## config.mk

```make
export PLATFORM = asap7
export DESIGN_NAME = opb_swreg_bank
export DESIGN_NICKNAME = d
export VERILOG_FILES = /design/src/rtl/opb_swreg_bank.sv
export SDC_FILE = /design/constraint.sdc
export NUM_CORES = 1
export LEC_CHECK = 0
export ABC_AREA = 1
export BUFFER_PORTS_ARGS = -buffer_cell BUFx2_ASAP7_75t_R
export CAP_MARGIN = 20
export CORE_MARGIN = 1
export CORE_UTILIZATION = 46
export CORNER = TC
export CTS_BUF_LIST = BUFx4_ASAP7_75t_R
export CTS_CLUSTER_DIAMETER = 8
export CTS_CLUSTER_SIZE = 40
export DETAILED_ROUTE_END_ITERATION = 10
export GPL_ROUTABILITY_DRIVEN = 0
export GPL_TIMING_DRIVEN = 0
export PLACE_DENSITY_LB_ADDON = 0.05
export SETUP_SLACK_MARGIN = 2.0
export SLEW_MARGIN = 20
export SYNTH_ARGS = -nofsm -noshare
export SYNTH_HDL_FRONTEND = slang
export SYNTH_SLANG_ARGS = --single-unit
```

## constraint.sdc

```tcl
# times in ps, capacitances in fF
create_clock -name OPB_Clk -period 440 [get_ports OPB_Clk]
set_input_delay 88 -clock OPB_Clk [delete_from_list [all_inputs] [get_ports OPB_Clk]]
set_output_delay 88 -clock OPB_Clk [all_outputs]
set_load 2 [all_outputs]
```

## src/rtl/opb_swreg_bank.sv

```systemverilog
// opb_swreg_bank: OPB slave exposing C_NUM_REGS read/write control registers
// toward the user fabric and C_NUM_REGS read-only status words from it.
// Control registers take byte-enable writes. Every write produces a one-cycle
// strobe for the register it targets. Bits in C_PULSE_MASK clear themselves
// one cycle after being set.
module opb_swreg_bank #(
  parameter int unsigned             C_OPB_AWIDTH = 32,
  parameter int unsigned             C_OPB_DWIDTH = 32,
  parameter logic [C_OPB_AWIDTH-1:0] C_BASEADDR   = 32'h01001000,
  parameter logic [C_OPB_AWIDTH-1:0] C_HIGHADDR   = 32'h010010FF,
  parameter                          C_FAMILY     = "virtex5",
  parameter int unsigned             C_NUM_REGS   = 4,
  parameter logic [31:0]             C_RESET_VAL  = 32'h00000000,
  parameter logic [31:0]             C_PULSE_MASK = 32'h00000000
) (
  input  logic                       OPB_Clk,
  input  logic                       OPB_Rst,
  input  logic [0:C_OPB_AWIDTH-1]    OPB_ABus,
  input  logic [0:3]                 OPB_BE,
  input  logic [0:C_OPB_DWIDTH-1]    OPB_DBus,
  input  logic                       OPB_RNW,
  input  logic                       OPB_select,
  input  logic                       OPB_seqAddr,
  output logic [0:C_OPB_DWIDTH-1]    Sl_DBus,
  output logic                       Sl_errAck,
  output logic                       Sl_retry,
  output logic                       Sl_toutSup,
  output logic                       Sl_xferAck,
  output logic [32*C_NUM_REGS-1:0]   user_data_out,
  output logic [C_NUM_REGS-1:0]      user_wr_stb,
  input  logic [32*C_NUM_REGS-1:0]   user_status_in
);

  localparam int unsigned N        = C_NUM_REGS;
  localparam int unsigned WW       = C_OPB_AWIDTH - 2;
  localparam logic [31:0] CTRL_RST = C_RESET_VAL & ~C_PULSE_MASK;

  typedef enum logic {
    ST_IDLE,
    ST_ACK
  } state_t;

  state_t                  state_q;
  state_t                  state_d;

  logic [C_OPB_AWIDTH-1:0] addr;
  logic [C_OPB_AWIDTH-1:0] offset;
  logic [WW-1:0]           word;
  logic [31:0]             wdata;
  logic [3:0]              be;
  logic                    in_window;
  logic                    hit;

  logic [31:0]             ctrl_q [N];
  logic [31:0]             ctrl_d [N];
  logic [N-1:0]            stb_d;
  logic [N-1:0]            stb_q;
  logic [31:0]             rd_mux;
  logic [31:0]             rdata_q;

  logic                    unused_ok;

  // Assigning the OPB big-endian buses to descending vectors moves OPB bit 0
  // to bit 31. That makes BE[0] enable byte 3 (bits 31:24).
  assign addr   = OPB_ABus;
  assign wdata  = OPB_DBus;
  assign be     = OPB_BE;
  assign offset = addr - C_BASEADDR;
  assign word   = offset[C_OPB_AWIDTH-1:2];

  assign in_window = (addr >= C_BASEADDR) && (addr <= C_HIGHADDR);
  // A transfer is accepted only while idle, so a held select is never
  // acknowledged twice in a row.
  assign hit       = OPB_select && in_window && (state_q == ST_IDLE);

  // Bus handshake state register.
  always_ff @(posedge OPB_Clk) begin
    if (OPB_Rst) begin
      state_q <= ST_IDLE;
    end else begin
      state_q <= state_d;
    end
  end

  // Next state: acknowledge for exactly one cycle after a hit.
  always_comb begin
    state_d = state_q;
    case (state_q)
      ST_IDLE: if (hit) state_d = ST_ACK;
      ST_ACK:  state_d = ST_IDLE;
      default: state_d = ST_IDLE;
    endcase
  end

  // Read mux. Words past 2N inside the window fall through and read as zero.
  // Words are compared in full, so those addresses do not alias low registers.
  always_comb begin
    rd_mux = '0;
    for (int unsigned k = 0; k < N; k++) begin
      if (word == WW'(k))     rd_mux = ctrl_q[k];
      if (word == WW'(N + k)) rd_mux = user_status_in[32*k +: 32];
    end
  end

  // Control register update: clear pulse bits, then merge enabled bytes of a
  // write that targets this register.
  always_comb begin
    stb_d = '0;
    for (int unsigned k = 0; k < N; k++) begin
      ctrl_d[k] = ctrl_q[k] & ~C_PULSE_MASK;
      if (hit && !OPB_RNW && (word == WW'(k))) begin
        stb_d[k] = 1'b1;
        for (int unsigned b = 0; b < 4; b++) begin
          if (be[b]) ctrl_d[k][8*b +: 8] = wdata[8*b +: 8];
        end
      end
    end
  end

  // Register storage, write strobes and the read-data register. Read data is
  // nonzero only in the acknowledge cycle.
  always_ff @(posedge OPB_Clk) begin
    if (OPB_Rst) begin
      for (int unsigned k = 0; k < N; k++) ctrl_q[k] <= CTRL_RST;
      stb_q   <= '0;
      rdata_q <= '0;
    end else begin
      for (int unsigned k = 0; k < N; k++) ctrl_q[k] <= ctrl_d[k];
      stb_q   <= stb_d;
      rdata_q <= (hit && OPB_RNW) ? rd_mux : '0;
    end
  end

  // Flatten the control registers onto the user-side output bus.
  always_comb begin
    user_data_out = '0;
    for (int unsigned k = 0; k < N; k++) user_data_out[32*k +: 32] = ctrl_q[k];
  end

  assign user_wr_stb = stb_q;
  assign Sl_DBus     = rdata_q;
  assign Sl_xferAck  = (state_q == ST_ACK);
  assign Sl_errAck   = 1'b0;
  assign Sl_retry    = 1'b0;
  assign Sl_toutSup  = 1'b0;

  assign unused_ok = &{1'b0, OPB_seqAddr, offset[1:0], C_FAMILY[0]};

endmodule
```

# After elaboration in Yosys (flattened, before gate mapping)
# Memory sizes are Yosys's and may differ from the RTL's.
# Cells that the tools add are included.
dict set report op_classes {
  addsub 1
  n_reduce_logical 12
  bitwise_logic 6
  magnitude_cmp 2
  n_eq_ne 7
  mux 41
}
# operator count
set op_table {}
lappend op_table {{32-bit two-way mux} 16}
lappend op_table {{8-bit two-way mux} 16}
lappend op_table {{30-bit by 3-bit equality test with 1-bit output, second input constant} 4}
lappend op_table {{30-bit by 2-bit equality test with 1-bit output, second input constant} 2}
lappend op_table {{32-bit by 25-bit >= comparator with 1-bit output, second input constant} 1}
lappend op_table {{32-bit by 25-bit <= comparator with 1-bit output, second input constant} 1}
lappend op_table {{32-bit by 25-bit subtractor with 32-bit output, second input constant} 1}
lappend op_table {{30-bit by 1-bit equality test with 1-bit output, second input constant} 1}
lappend op_table {{30-bit logical NOT} 1}
lappend op_table {{1-bit logical AND} 9}
lappend op_table {{1-bit two-way mux} 8}
lappend op_table {{1-bit OR} 4}
lappend op_table {{1-bit inverter} 2}
lappend op_table {{1-bit case mux with 2 select lines} 1}
lappend op_table {{2-bit OR reduction} 1}
lappend op_table {{1-bit logical NOT} 1}
dict set report totals {
  ram_bits 128
  memories 1
  elab_cells 73
  register_bits 37
  input_bits 201
  output_inout_bits 168
}
# memory depth width read_ports rd_clocked_by_memory_dff write_ports line
set memory_table {}
lappend memory_table {ctrl_q 4 32 4 0 4 54} ;# logic [31:0] ctrl_q [N];

# Logic depth before layout (Yosys ltp)
# Gate-level depths: netlist (run 1).
dict set report depth {
  ltp_word 10
  mapped_depth 15
  mapped_depth_nobuf 14
}

# Worst setup path before layout (run 1)
# No wires, ideal clock.
dict set report synth_path {
  path_type {in2reg}
  start {in OPB_ABus[16] (netlist bit)}
  end {mem ctrl_q[3][13]}
  slack_ps 39.5
  stages 13
  arrival_ps 379.5
  setup_ps 21.0
  path_cell_list {NOR2x2 > NAND2x2 > XNOR2x2 > NOR2x1 > NAND2x1 > NOR2x1 > NAND2x1 > INVx2 > NAND2x2 > NOR2x1 > BUFx3 > OAI21x1 > AOI21x1}
}
# element line
set synth_rtl {}
lappend synth_rtl {{from (decl)} 18} ;# input logic [0:C_OPB_AWIDTH-1] OPB_ABus,
lappend synth_rtl {{to (decl)} 54}

# Worst setup path in the final report (run 1)
dict set report layout_path {
  start {in OPB_ABus[19] (netlist bit)}
  end {reg rdata_q[31] (netlist: Sl_DBus[0])}
}
dict set report layout_via {
  elab_chain_cells 10
  elab_cells_between_ends 25
}
# element line
set layout_lines {}
lappend layout_lines {{32-bit by 25-bit subtractor with 32-bit output} 68} ;# assign offset = addr - C_BASEADDR;
lappend layout_lines {{30-bit logical NOT} 100} ;# if (word == WW'(k)) rd_mux = ctrl_q[k];
lappend layout_lines {{32-bit two-way mux} 100}
lappend layout_lines {{32-bit two-way mux} 101} ;# if (word == WW'(N + k)) rd_mux = user_status_in[32*k +: 32];
lappend layout_lines {{32-bit two-way mux} 100}
lappend layout_lines {{32-bit two-way mux} 101}
lappend layout_lines {{32-bit two-way mux} 100}
lappend layout_lines {{32-bit two-way mux} 101}
lappend layout_lines {{32-bit two-way mux} 100}
lappend layout_lines {{32-bit two-way mux} 101}
lappend layout_lines {{to (signal assigned)} 130} ;# rdata_q <= (hit && OPB_RNW) ? rd_mux : '0;
lappend layout_lines {{to (decl)} 59} ;# logic [31:0] rdata_q;
# Parallel ways exist; a longest one is shown, timed or not.
# A chain may end at the register's enable or synchronous reset.

==> impl_metrics.json, run 1 <==
{
  "peakVddDrop_mv": 1.80,
  "ctsHoldBuffers": 0,
  "drt-pass1-iter-count": 3,
  "synth.distinct_cells": 26,
  "first_global_vias": 11600,
  "grtUsagem3_pct": 28.5,
  "p_int_uw": 559,
  "regArea_um2": 48.1,
  "syn_area_per_cell_um2": 0.121,
  "leakagePower_nw": 181,
  "cts_tree": "built",
  "setup_viol": 0,
  "cpPeakStageDelay_ps": 68,
  "core-area_um2": 312,
  "slew_viol_final": 0,
  "rows": 65,
  "seq_area_frac_synth_pct": 33.0,
  "synth-xor-area-share_pct": 0.220,
  "synth_fa_ha_area_share_pct": 0,
  "cts_max_level": 4,
  "cp.arrival_ps": 478,
  "fin_util_pct": 57.4,
  "hp-class": "in2reg",
  "synth_area_um2": 146,
  "fin_crit_sh_pct": 94.4,
  "p_clk_share_pct": 32.6,
  "diodes": 0,
  "postCtsSetupRepairBufs": 0,
  "vias": 12600,
  "cts_resized": 0,
  "clkTransAtPathRegs_ps": 27,
  "crit_path_frequent_cell": "NOR2x1",
  "multi_input_area_um2": 80.5,
  "synth_comb_area_leader": "compound AO/OA/AOI/OAI gates",
  "grt_start_max_net_pins": 17,
  "synth-simple-area-share_pct": 14.4,
  "crit_slowest_cell": "NOR2x1",
  "die_x_um": 19.8,
  "wl_m2_um": 1720,
  "worst_clock_skew_ps": 5.67,
  "drive_above_1_share_pct": 34.5,
  "wl_um": 4810,
  "r2r_cells": 8,
  "port_buffers": 361,
  "cts_made_buffers": 17,
  "synthCells": 1202,
  "die_h_um": 19.8,
  "p_sw_share_pct": 26.6,
  "die-area_um2": 392,
  "yosys_warnings": 1,
  "nFillCells": 1936,
  "start_util_pct": 46.8,
  "globalRoutem4Util_pct": 6.60,
  "cts_root_buf": "BUFx4",
  "ys_seq_elements": 165,
  "insertion_delay_ps": 80,
  "maxSlewHeadroom_pct": 62.3,
  "start_kind": "input pin",
  "path_max_fanout": 10,
  "hold_viol_final": 0,
  "ff2ff_setup_slack_ps": 69,
  "nets": 1785,
  "m4WireLength_um": 676,
  "rsz0062_at_grt": "false",
  "synthToLayoutAreaGrowth_pct": 22.6,
  "hold_slack_ps": 27.7,
  "required_ps": 502,
  "p_comb_share_pct": 9.6,
  "hpwl_um": 3800,
  "drc": 0,
  "p_per_area_nw_per_um2": 4260,
  "crit_path_cell_trace": "BUFx2 -> INVx2 -> NOR2x1 -> NAND2x1 -> NOR2x1 -> NAND2x1 -> NOR2x1 -> NAND3x2 -> NOR2x1 -> INVx2 -> BUFx2 -> OAI21x1 -> AOI21x1 -> OAI21x1 -> AOI21x1",
  "track_usage_pct": 14.8,
  "synth_compound_area_share_pct": 40.5,
  "clockBufferDepth": 2,
  "cap_violations": 0,
  "route.m3.wl_um": 2160,
  "clkSinkCount": 165,
  "crit_type": "in2reg",
  "outcome": "finished, final reports clean",
  "fin_setup_tns_ps": 0,
  "fin_crit_ps": 415,
  "ios": 369,
  "overflow": 0,
  "viasPerCell": 7.28,
  "grt_pass1_wl_um": 6810,
  "fmax_mhz": 2410,
  "worst_slew_pin_slew_ps": 121,
  "end_kind": "flip-flop",
  "holdPathStages": 2,
  "p_switching_uw": 203,
  "ant_nets": 0,
  "pwr-share-seq_pct": 57.8,
  "drt_first_iter_violations": 137,
  "grt.m2_usage_pct": 32.8,
  "globalRoute.busiestLayer": "M2",
  "wire_per_inst_um": 2.79
}
## through the flow
step / std cells / total power, mW / cell area, um2 / setup WS [ps]
after floorplan: 1204 / 0.492 / 146 / 39.5
after global placement: 1695 / 0.533 / 176 / -55.3
after detailed placement: 1695 / 0.533 / 176 / -55.6
after CTS: 1725 / 0.763 / 179 / 31.9
after global routing: 1725 / 0.780 / 179 / 18.9
final: 1725 / 0.762 / 179 / 24.7
## final timing paths
path           startpoint              to
max reg2reg    Sl_xferAck   ctrl_q[0][21]
max          OPB_ABus[19]      Sl_DBus[0]
min reg2reg    Sl_xferAck      Sl_xferAck
min               OPB_Rst  user_wr_stb[0]
## power groups by stage
stage / logic (mW) / registers (mW) / clock network, mW
floorplan: 0.0321 / 0.460 / 0
global placement: 0.0728 / 0.460 / 0
detailed placement: 0.0731 / 0.460 / 0
CTS: 0.0733 / 0.441 / 0.250
global route: 0.0763 / 0.440 / 0.263
finish: 0.0734 / 0.440 / 0.249
## logic make-up (layout without fill, tap and decap cells)
| group | Yosys count | in the layout |
|---|---|---|
| AO/OA/AOI/OAI | 520 | 520 |
| buffers and inverters | 334 | 725 |
| AND/OR/NAND/NOR | 180 | 180 |
| flip-flops | 165 | 165 |
| XOR/XNOR | 2 | 2 |
| other | 1 | 3 |
## cell usage in the layout, fill, tap and decap left out
cell type  Yosys  routed
BUFx2         55     416
INVx1        257     257
AOI21x1      211     211
OAI21x1      197     197
DFFHQNx1     165     165
OA21x2        53      53
NAND2x1       47      47
NOR3x1        44      44
AO21x1        42      42
NOR2x1        36      36
BUFx4          1      21
AOI22x1       17      17
AND3x1        16      16
BUFx3         12      12
NOR2x2        12      12
INVx2          5       9
NAND2x2        7       7
NAND3x1        6       6
AND2x2         6       6
BUFx6f         4       4
INVx4          0       4
AND4x1         3       3
TIELOx1        1       3
NAND3x2        2       2
XNOR2x2        1       1
AND5x1         1       1
XOR2x2         1       1
INVx3          0       1
INVx5          0       1
## state kept, by name, indices dropped and copies added (netlist names)
name	count
ctrl_q	128
Sl_DBus	32
user_wr_stb	4
Sl_xferAck	1
## metal layers
| layer | vias to the layer above | share of wire (%) |
|---|---|---|
| M5 | 2 | 5.4 |
| M1 | 4653 | - |
| M7 | - | 0 |
| M4 | 233 | 14 |
| M3 | 952 | 45 |
| M6 | 2 | 0 |
| M2 | 6714 | 36 |
## Yosys cell counts
cell	n	area [um2]
NOR3x1	44	7.06
NAND3x1	6	0.962
BUFx4	1	0.102
AND2x2	6	0.525
BUFx2	55	4.01
AND5x1	1	0.117
BUFx6f	4	0.583
OAI21x1	197	23.0
OA21x2	53	5.41
NAND2x1	47	4.11
TIELOx1	1	0.0437
AOI21x1	211	24.6
AOI22x1	17	2.48
INVx2	5	0.292
AND4x1	3	0.306
NOR2x1	36	3.15
AO21x1	42	3.67
DFFHQNx1	165	48.1
XNOR2x2	1	0.160
BUFx3	12	1.05
NOR2x2	12	1.75
AND3x1	16	1.40
NAND3x2	2	0.583
NAND2x2	7	1.02
XOR2x2	1	0.160
INVx1	257	11.2
## worst max-delay path: cells and delay by family
family	cells	cell delay (ps)
AOI/OAI and AO/OA	4	70
buffers and inverters	4	117
and+or+nand+nor	7	195
## area by class of cell
cell class              instances  area share, %
tie cells                       3         0.0734
multi-input cells             702           45.0
well taps                     130           2.12
repair buffers                361           14.7
clock buffers                  20           1.14
plain buffers                  72           3.21
flip-flops and latches        165           26.9
inverters                     262           6.45
clock inverters                10          0.424
No activity file was read; power rests on OpenSTA's default activity.
==> inputs of run 2 (changes only) <==
PLACE_DENSITY = 0.74   (was not set)
PLACE_DENSITY_LB_ADDON = not set   (was 0.05)
==> impl_metrics.json, run 2 (synthesis gave the netlist of run 1 again) <==
{
  "outcome": "finished, final reports clean",
  "port_buffers": 361,
  "crit_type": "in2reg",
  "ios": 369,
  "cts_made_buffers": 17,
  "cp.arrival_ps": 477,
  "hold_viol_final": 0,
  "fin_crit_ps": 412,
  "largest_register_ffs": 128,
  "start_util_pct": 46.8,
  "placed_area_um2": 176,
  "grt_pass1_wl_um": 6720,
  "ctsHoldBuffers": 0,
  "fmax_mhz": 2430,
  "hold_slack_ps": 23.5,
  "first_global_vias": 11500,
  "track_usage_pct": 14.4,
  "drive_above_1_share_pct": 34.5,
  "die_h_um": 19.8,
  "path_max_fanout": 10,
  "synthToLayoutAreaGrowth_pct": 23.0,
  "wire_per_inst_um": 2.76,
  "core-area_um2": 312,
  "dp_worst_setup_slack_ps": -51.2,
  "overflow": 0,
  "required_ps": 504,
  "route.m3.wl_um": 2150,
  "wl_um": 4750,
  "cts_tree": "built",
  "fin_crit_sh_pct": 93.7,
  "p_total_uw": 782,
  "clockBufferDepth": 2,
  "end_kind": "flip-flop",
  "largest-register": "ctrl_q",
  "grt_start_max_net_pins": 17,
  "cts_max_level": 4,
  "insertion_delay_ps": 80,
  "viasPerCell": 7.24,
  "m4WireLength_um": 641,
  "setup_viol": 0,
  "vias": 12500,
  "rsz0062_at_grt": "false",
  "drc": 0,
  "die-area_um2": 392,
  "cts_root_buf": "BUFx4",
  "clkSinkCount": 165,
  "rows": 65,
  "setup_ws_ps": 27.7,
  "worst_clock_skew_ps": 6.34,
  "worst_slew_pin_slew_ps": 122,
  "ant_nets": 0,
  "nets": 1785,
  "p_per_area_nw_per_um2": 4360,
  "cap_violations": 0,
  "cts_resized": 0,
  "hpwl_um": 3820,
  "slew_viol_final": 0,
  "maxSlewHeadroom_pct": 62.0,
  "wl_m2_um": 1660,
  "die_x_um": 19.8,
  "drt-pass1-iter-count": 4,
  "final_common_cell": "BUFx2",
  "clkTransAtPathRegs_ps": 32,
  "fin_util_pct": 57.6,
  "final_cell_area_um2": 179,
  "start_kind": "input pin",
  "leakagePower_nw": 181,
  "peakVddDrop_mv": 1.63,
  "hp-class": "in2reg",
  "layout_common_cells": "416 x BUFx2, 257 x INVx1, 211 x AOI21x1, 197 x OAI21x1, 165 x DFFHQNx1",
  "drt_first_iter_violations": 194,
  "diodes": 0,
  "postCtsSetupRepairBufs": 0
}
## run 2: final timing paths
path / endpoint / cells past startpoint / from / slack (ps)
setup / recovery: Sl_DBus[31] / 15 / OPB_ABus[19] / 28
hold / removal: user_wr_stb[3] / 2 / OPB_Rst / 23
setup reg to reg: ctrl_q[0][22] / 8 / Sl_xferAck / 74
hold reg to reg: Sl_xferAck / 1 / Sl_xferAck / 59
## run 2: where the power goes
part / switching (mW) / internal, mW
logic: 0.0442 / 0.0292
registers: 0.00000000108 / 0.440
clock network: 0.182 / 0.0865
## run 2: final cells by class
class / count / area (um2)
Buffer: 72 / 5.74
Clock buffer: 17 / 1.74
Clock inverter: 13 / 1.68
Fill cell: 1786 / 132
Sequential cell: 165 / 48.1
Inverter: 262 / 11.5
Multi-Input combinational cell: 702 / 80.5
Tie cell: 3 / 0.131
Tap cell: 130 / 3.79
Timing Repair Buffer: 361 / 26.3
## run 2: per-layer routing
metal	global-route usage [%]	vias to the layer above	part of all wire [%]
M5	5.53	4	6.1
M1	-	4653	-
M2	31.6	6618	35
M3	28.1	961	45
M7	0	-	0.11
M4	5.53	251	13
M6	0	2	0
## run 2: per-stage QoR
| step | TNS [ps] | std cells |
|---|---|---|
| 2_1_floorplan | 0 | 1204 |
| 3_3_place_gp | -3417 | 1695 |
| 3_5_place_dp | -3884 | 1695 |
| 4_1_cts | 0 | 1725 |
| 5_1_grt | 0 | 1725 |
| 6_report | 0 | 1725 |
## run 2: worst max-delay path, cell delays in order
cell and delay, ps:
BUFx2 21, INVx2 11, NOR2x1 11, NAND2x1 18
NOR2x1 15, NAND2x1 14, NOR2x1 22, NAND3x2 48
NOR2x1 67, INVx2 30, BUFx2 50, OAI21x1 19
AOI21x1 19, OAI21x1 19, AOI21x1 15
==> inputs of run 3 (changes only) <==
MAX_ROUTING_LAYER = M5   (was not set)
PLACE_DENSITY = 0.77   (was 0.74)
clock period = 350 ps   (was 440 ps; I/O delays follow)
==> impl_metrics.json, run 3 (synthesis gave the netlist of run 1 again) <==
{
  "dp_worst_setup_slack_ps": -128,
  "setup_ws_ps": -3.88,
  "grt_start_max_net_pins": 17,
  "clkSinkCount": 165,
  "drc": 0,
  "setup_viol": 12,
  "crit_slowest_cell": "AND2x2",
  "fin_util_pct": 59.6,
  "stdcell_count": 1767,
  "ios": 369,
  "outcome": "finished, violations left",
  "largest-register": "ctrl_q",
  "die-area_um2": 392,
  "end_kind": "flip-flop",
  "crit_type": "in2reg",
  "cp.arrival_ps": 416,
  "cts_max_level": 4,
  "ff2ff_setup_slack_ps": 13,
  "violations": "setup timing",
  "path_max_fanout": 10,
  "ant_nets": 0,
  "peakVddDrop_mv": 2.67,
  "track_usage_pct": 19.5,
  "rsz0062_at_grt": "true",
  "m4WireLength_um": 625,
  "wire_per_inst_um": 2.80,
  "cap_violations": 0,
  "clockBufferDepth": 2,
  "cts_made_buffers": 17,
  "diodes": 0,
  "p_total_mw": 1.00,
  "cpPeakStageDelay_ps": 43,
  "maxSlewHeadroom_pct": 68.6,
  "fin_crit_ps": 354,
  "r2r_cells": 9,
  "grt_pass1_wl_um": 6960,
  "dp.cells": 1695,
  "first_global_vias": 11600,
  "layout_common_cells": "406 x BUFx2, 254 x INVx1, 211 x AOI21x1, 197 x OAI21x1, 165 x DFFHQNx1",
  "insertion_delay_ps": 83,
  "crit_path_cell_trace": "BUFx2 -> NOR2x2 -> NAND2x2 -> OAI21x1 -> NAND3x1 -> NOR2x1 -> AND2x2 -> INVx1 -> BUFx3 -> OA21x2 -> OAI21x1 -> AOI21x1",
  "leakagePower_nw": 194,
  "port_buffers": 361,
  "wl_um": 4950,
  "cts_tree": "built",
  "clkTransAtPathRegs_ps": 32,
  "rows": 65,
  "placed_area_um2": 178,
  "hp-class": "in2reg",
  "cp-endpoint": "Sl_DBus[17]",
  "largest_register_ffs": 128,
  "route.m3.wl_um": 2240,
  "core-area_um2": 312,
  "fmax_mhz": 2830,
  "vias": 12900,
  "cts_root_buf": "BUFx4",
  "r2r-end": "ctrl_q[0][7]",
  "synthToLayoutAreaGrowth_pct": 27.4,
  "overflow": 0,
  "start_kind": "input pin",
  "viasPerCell": 7.31,
  "crit_path_frequent_cell": "OAI21x1",
  "wl_m2_um": 1800,
  "required_ps": 413,
  "start_util_pct": 46.8,
  "final_cell_area_um2": 186,
  "hp-start": "user_status_in[98]",
  "drt-pass1-iter-count": 4,
  "nets": 1825,
  "drive_above_1_share_pct": 37.8,
  "p_per_area_nw_per_um2": 5390,
  "final_common_cell": "BUFx2",
  "hpwl_um": 3830,
  "fin_crit_sh_pct": 101,
  "startpoint": "OPB_ABus[19]",
  "drt_first_iter_violations": 199,
  "hold_viol_final": 0,
  "worst_clock_skew_ps": 8.46,
  "worst_slew_pin_slew_ps": 101,
  "die_h_um": 19.8,
  "die_x_um": 19.8,
  "r2r_start": "Sl_xferAck",
  "slew_viol_final": 0
}
run 3: changes by cell type in the layout (fill, tap and decap cells not counted), moves of 3 or more:
cell,previous run,this run
INVx3,3,6
INVx1,257,254
NOR2x2,12,32
BUFx3,12,50
INVx4,4,1
BUFx6f,4,13
BUFx4f,0,3
BUFx2,416,406
NOR2x1,36,16
run 3: through the flow:
step	setup TNS (ps)	hold WS, ps
2_1_floorplan	-1469	57.1
3_3_place_gp	-15136	61.3
3_5_place_dp	-15310	61.5
4_1_cts	0	4.58
5_1_grt	-28.1	2.24
6_report	-24.7	6.55
run 3: timing repair:
item / 4_1_cts / 5_1_grt
gates resized for setup: 8 / 6
pin swaps: 4 / 2
hold buffers: 0 / 0
setup buffers: 7 / 33
setup endpoints to repair: 89 / 65
run 3: critical path: cells and delay by family:
kind	cells	cell delay [ps]
buffers and inverters	3	102
and+or+nand+nor	5	157
AOI/OAI and AO/OA	4	80
run 3: worst min-delay path by stage:
| stage | to | slack (ps) | cells past startpoint |
|---|---|---|---|
| final | Sl_DBus[29] | 7 | 3 |
| after global routing | user_wr_stb[1] | 2 | 2 |
| after CTS | user_wr_stb[1] | 5 | 2 |
| after detailed placement | Sl_xferAck | 61 | 1 |
| after global placement | Sl_xferAck | 61 | 1 |
| after floorplan | Sl_xferAck | 57 | 1 |
run 3: metal layers:
| metal | track usage (%) | part of all wire (%) |
|---|---|---|
| M2 | 34.8 | 36 |
| M3 | 29.0 | 45 |
| M4 | 4.46 | 13 |
| M5 | 4.89 | 5.7 |
| M6 | - | 0 |
| M7 | - | 0 |
run 3: cell type report:
cell class                 instances  area, um2
sequential                       165       48.1
buffer                            72       6.44
inverter                         262       11.9
multi-input combinational        702       81.8
clock buffer                      17       1.74
clock inverter                    15       2.13
timing repair buffer             401       29.9
tie                                3      0.131
fill                            1759        126
tap                              130       3.79
run 3: power breakdown:
group          switching [mW]  total, mW  internal (mW)
registers       0.00000000161      0.553          0.553
clock network           0.240      0.353          0.113
logic                  0.0581     0.0957         0.0374
total                   0.298       1.00          0.704
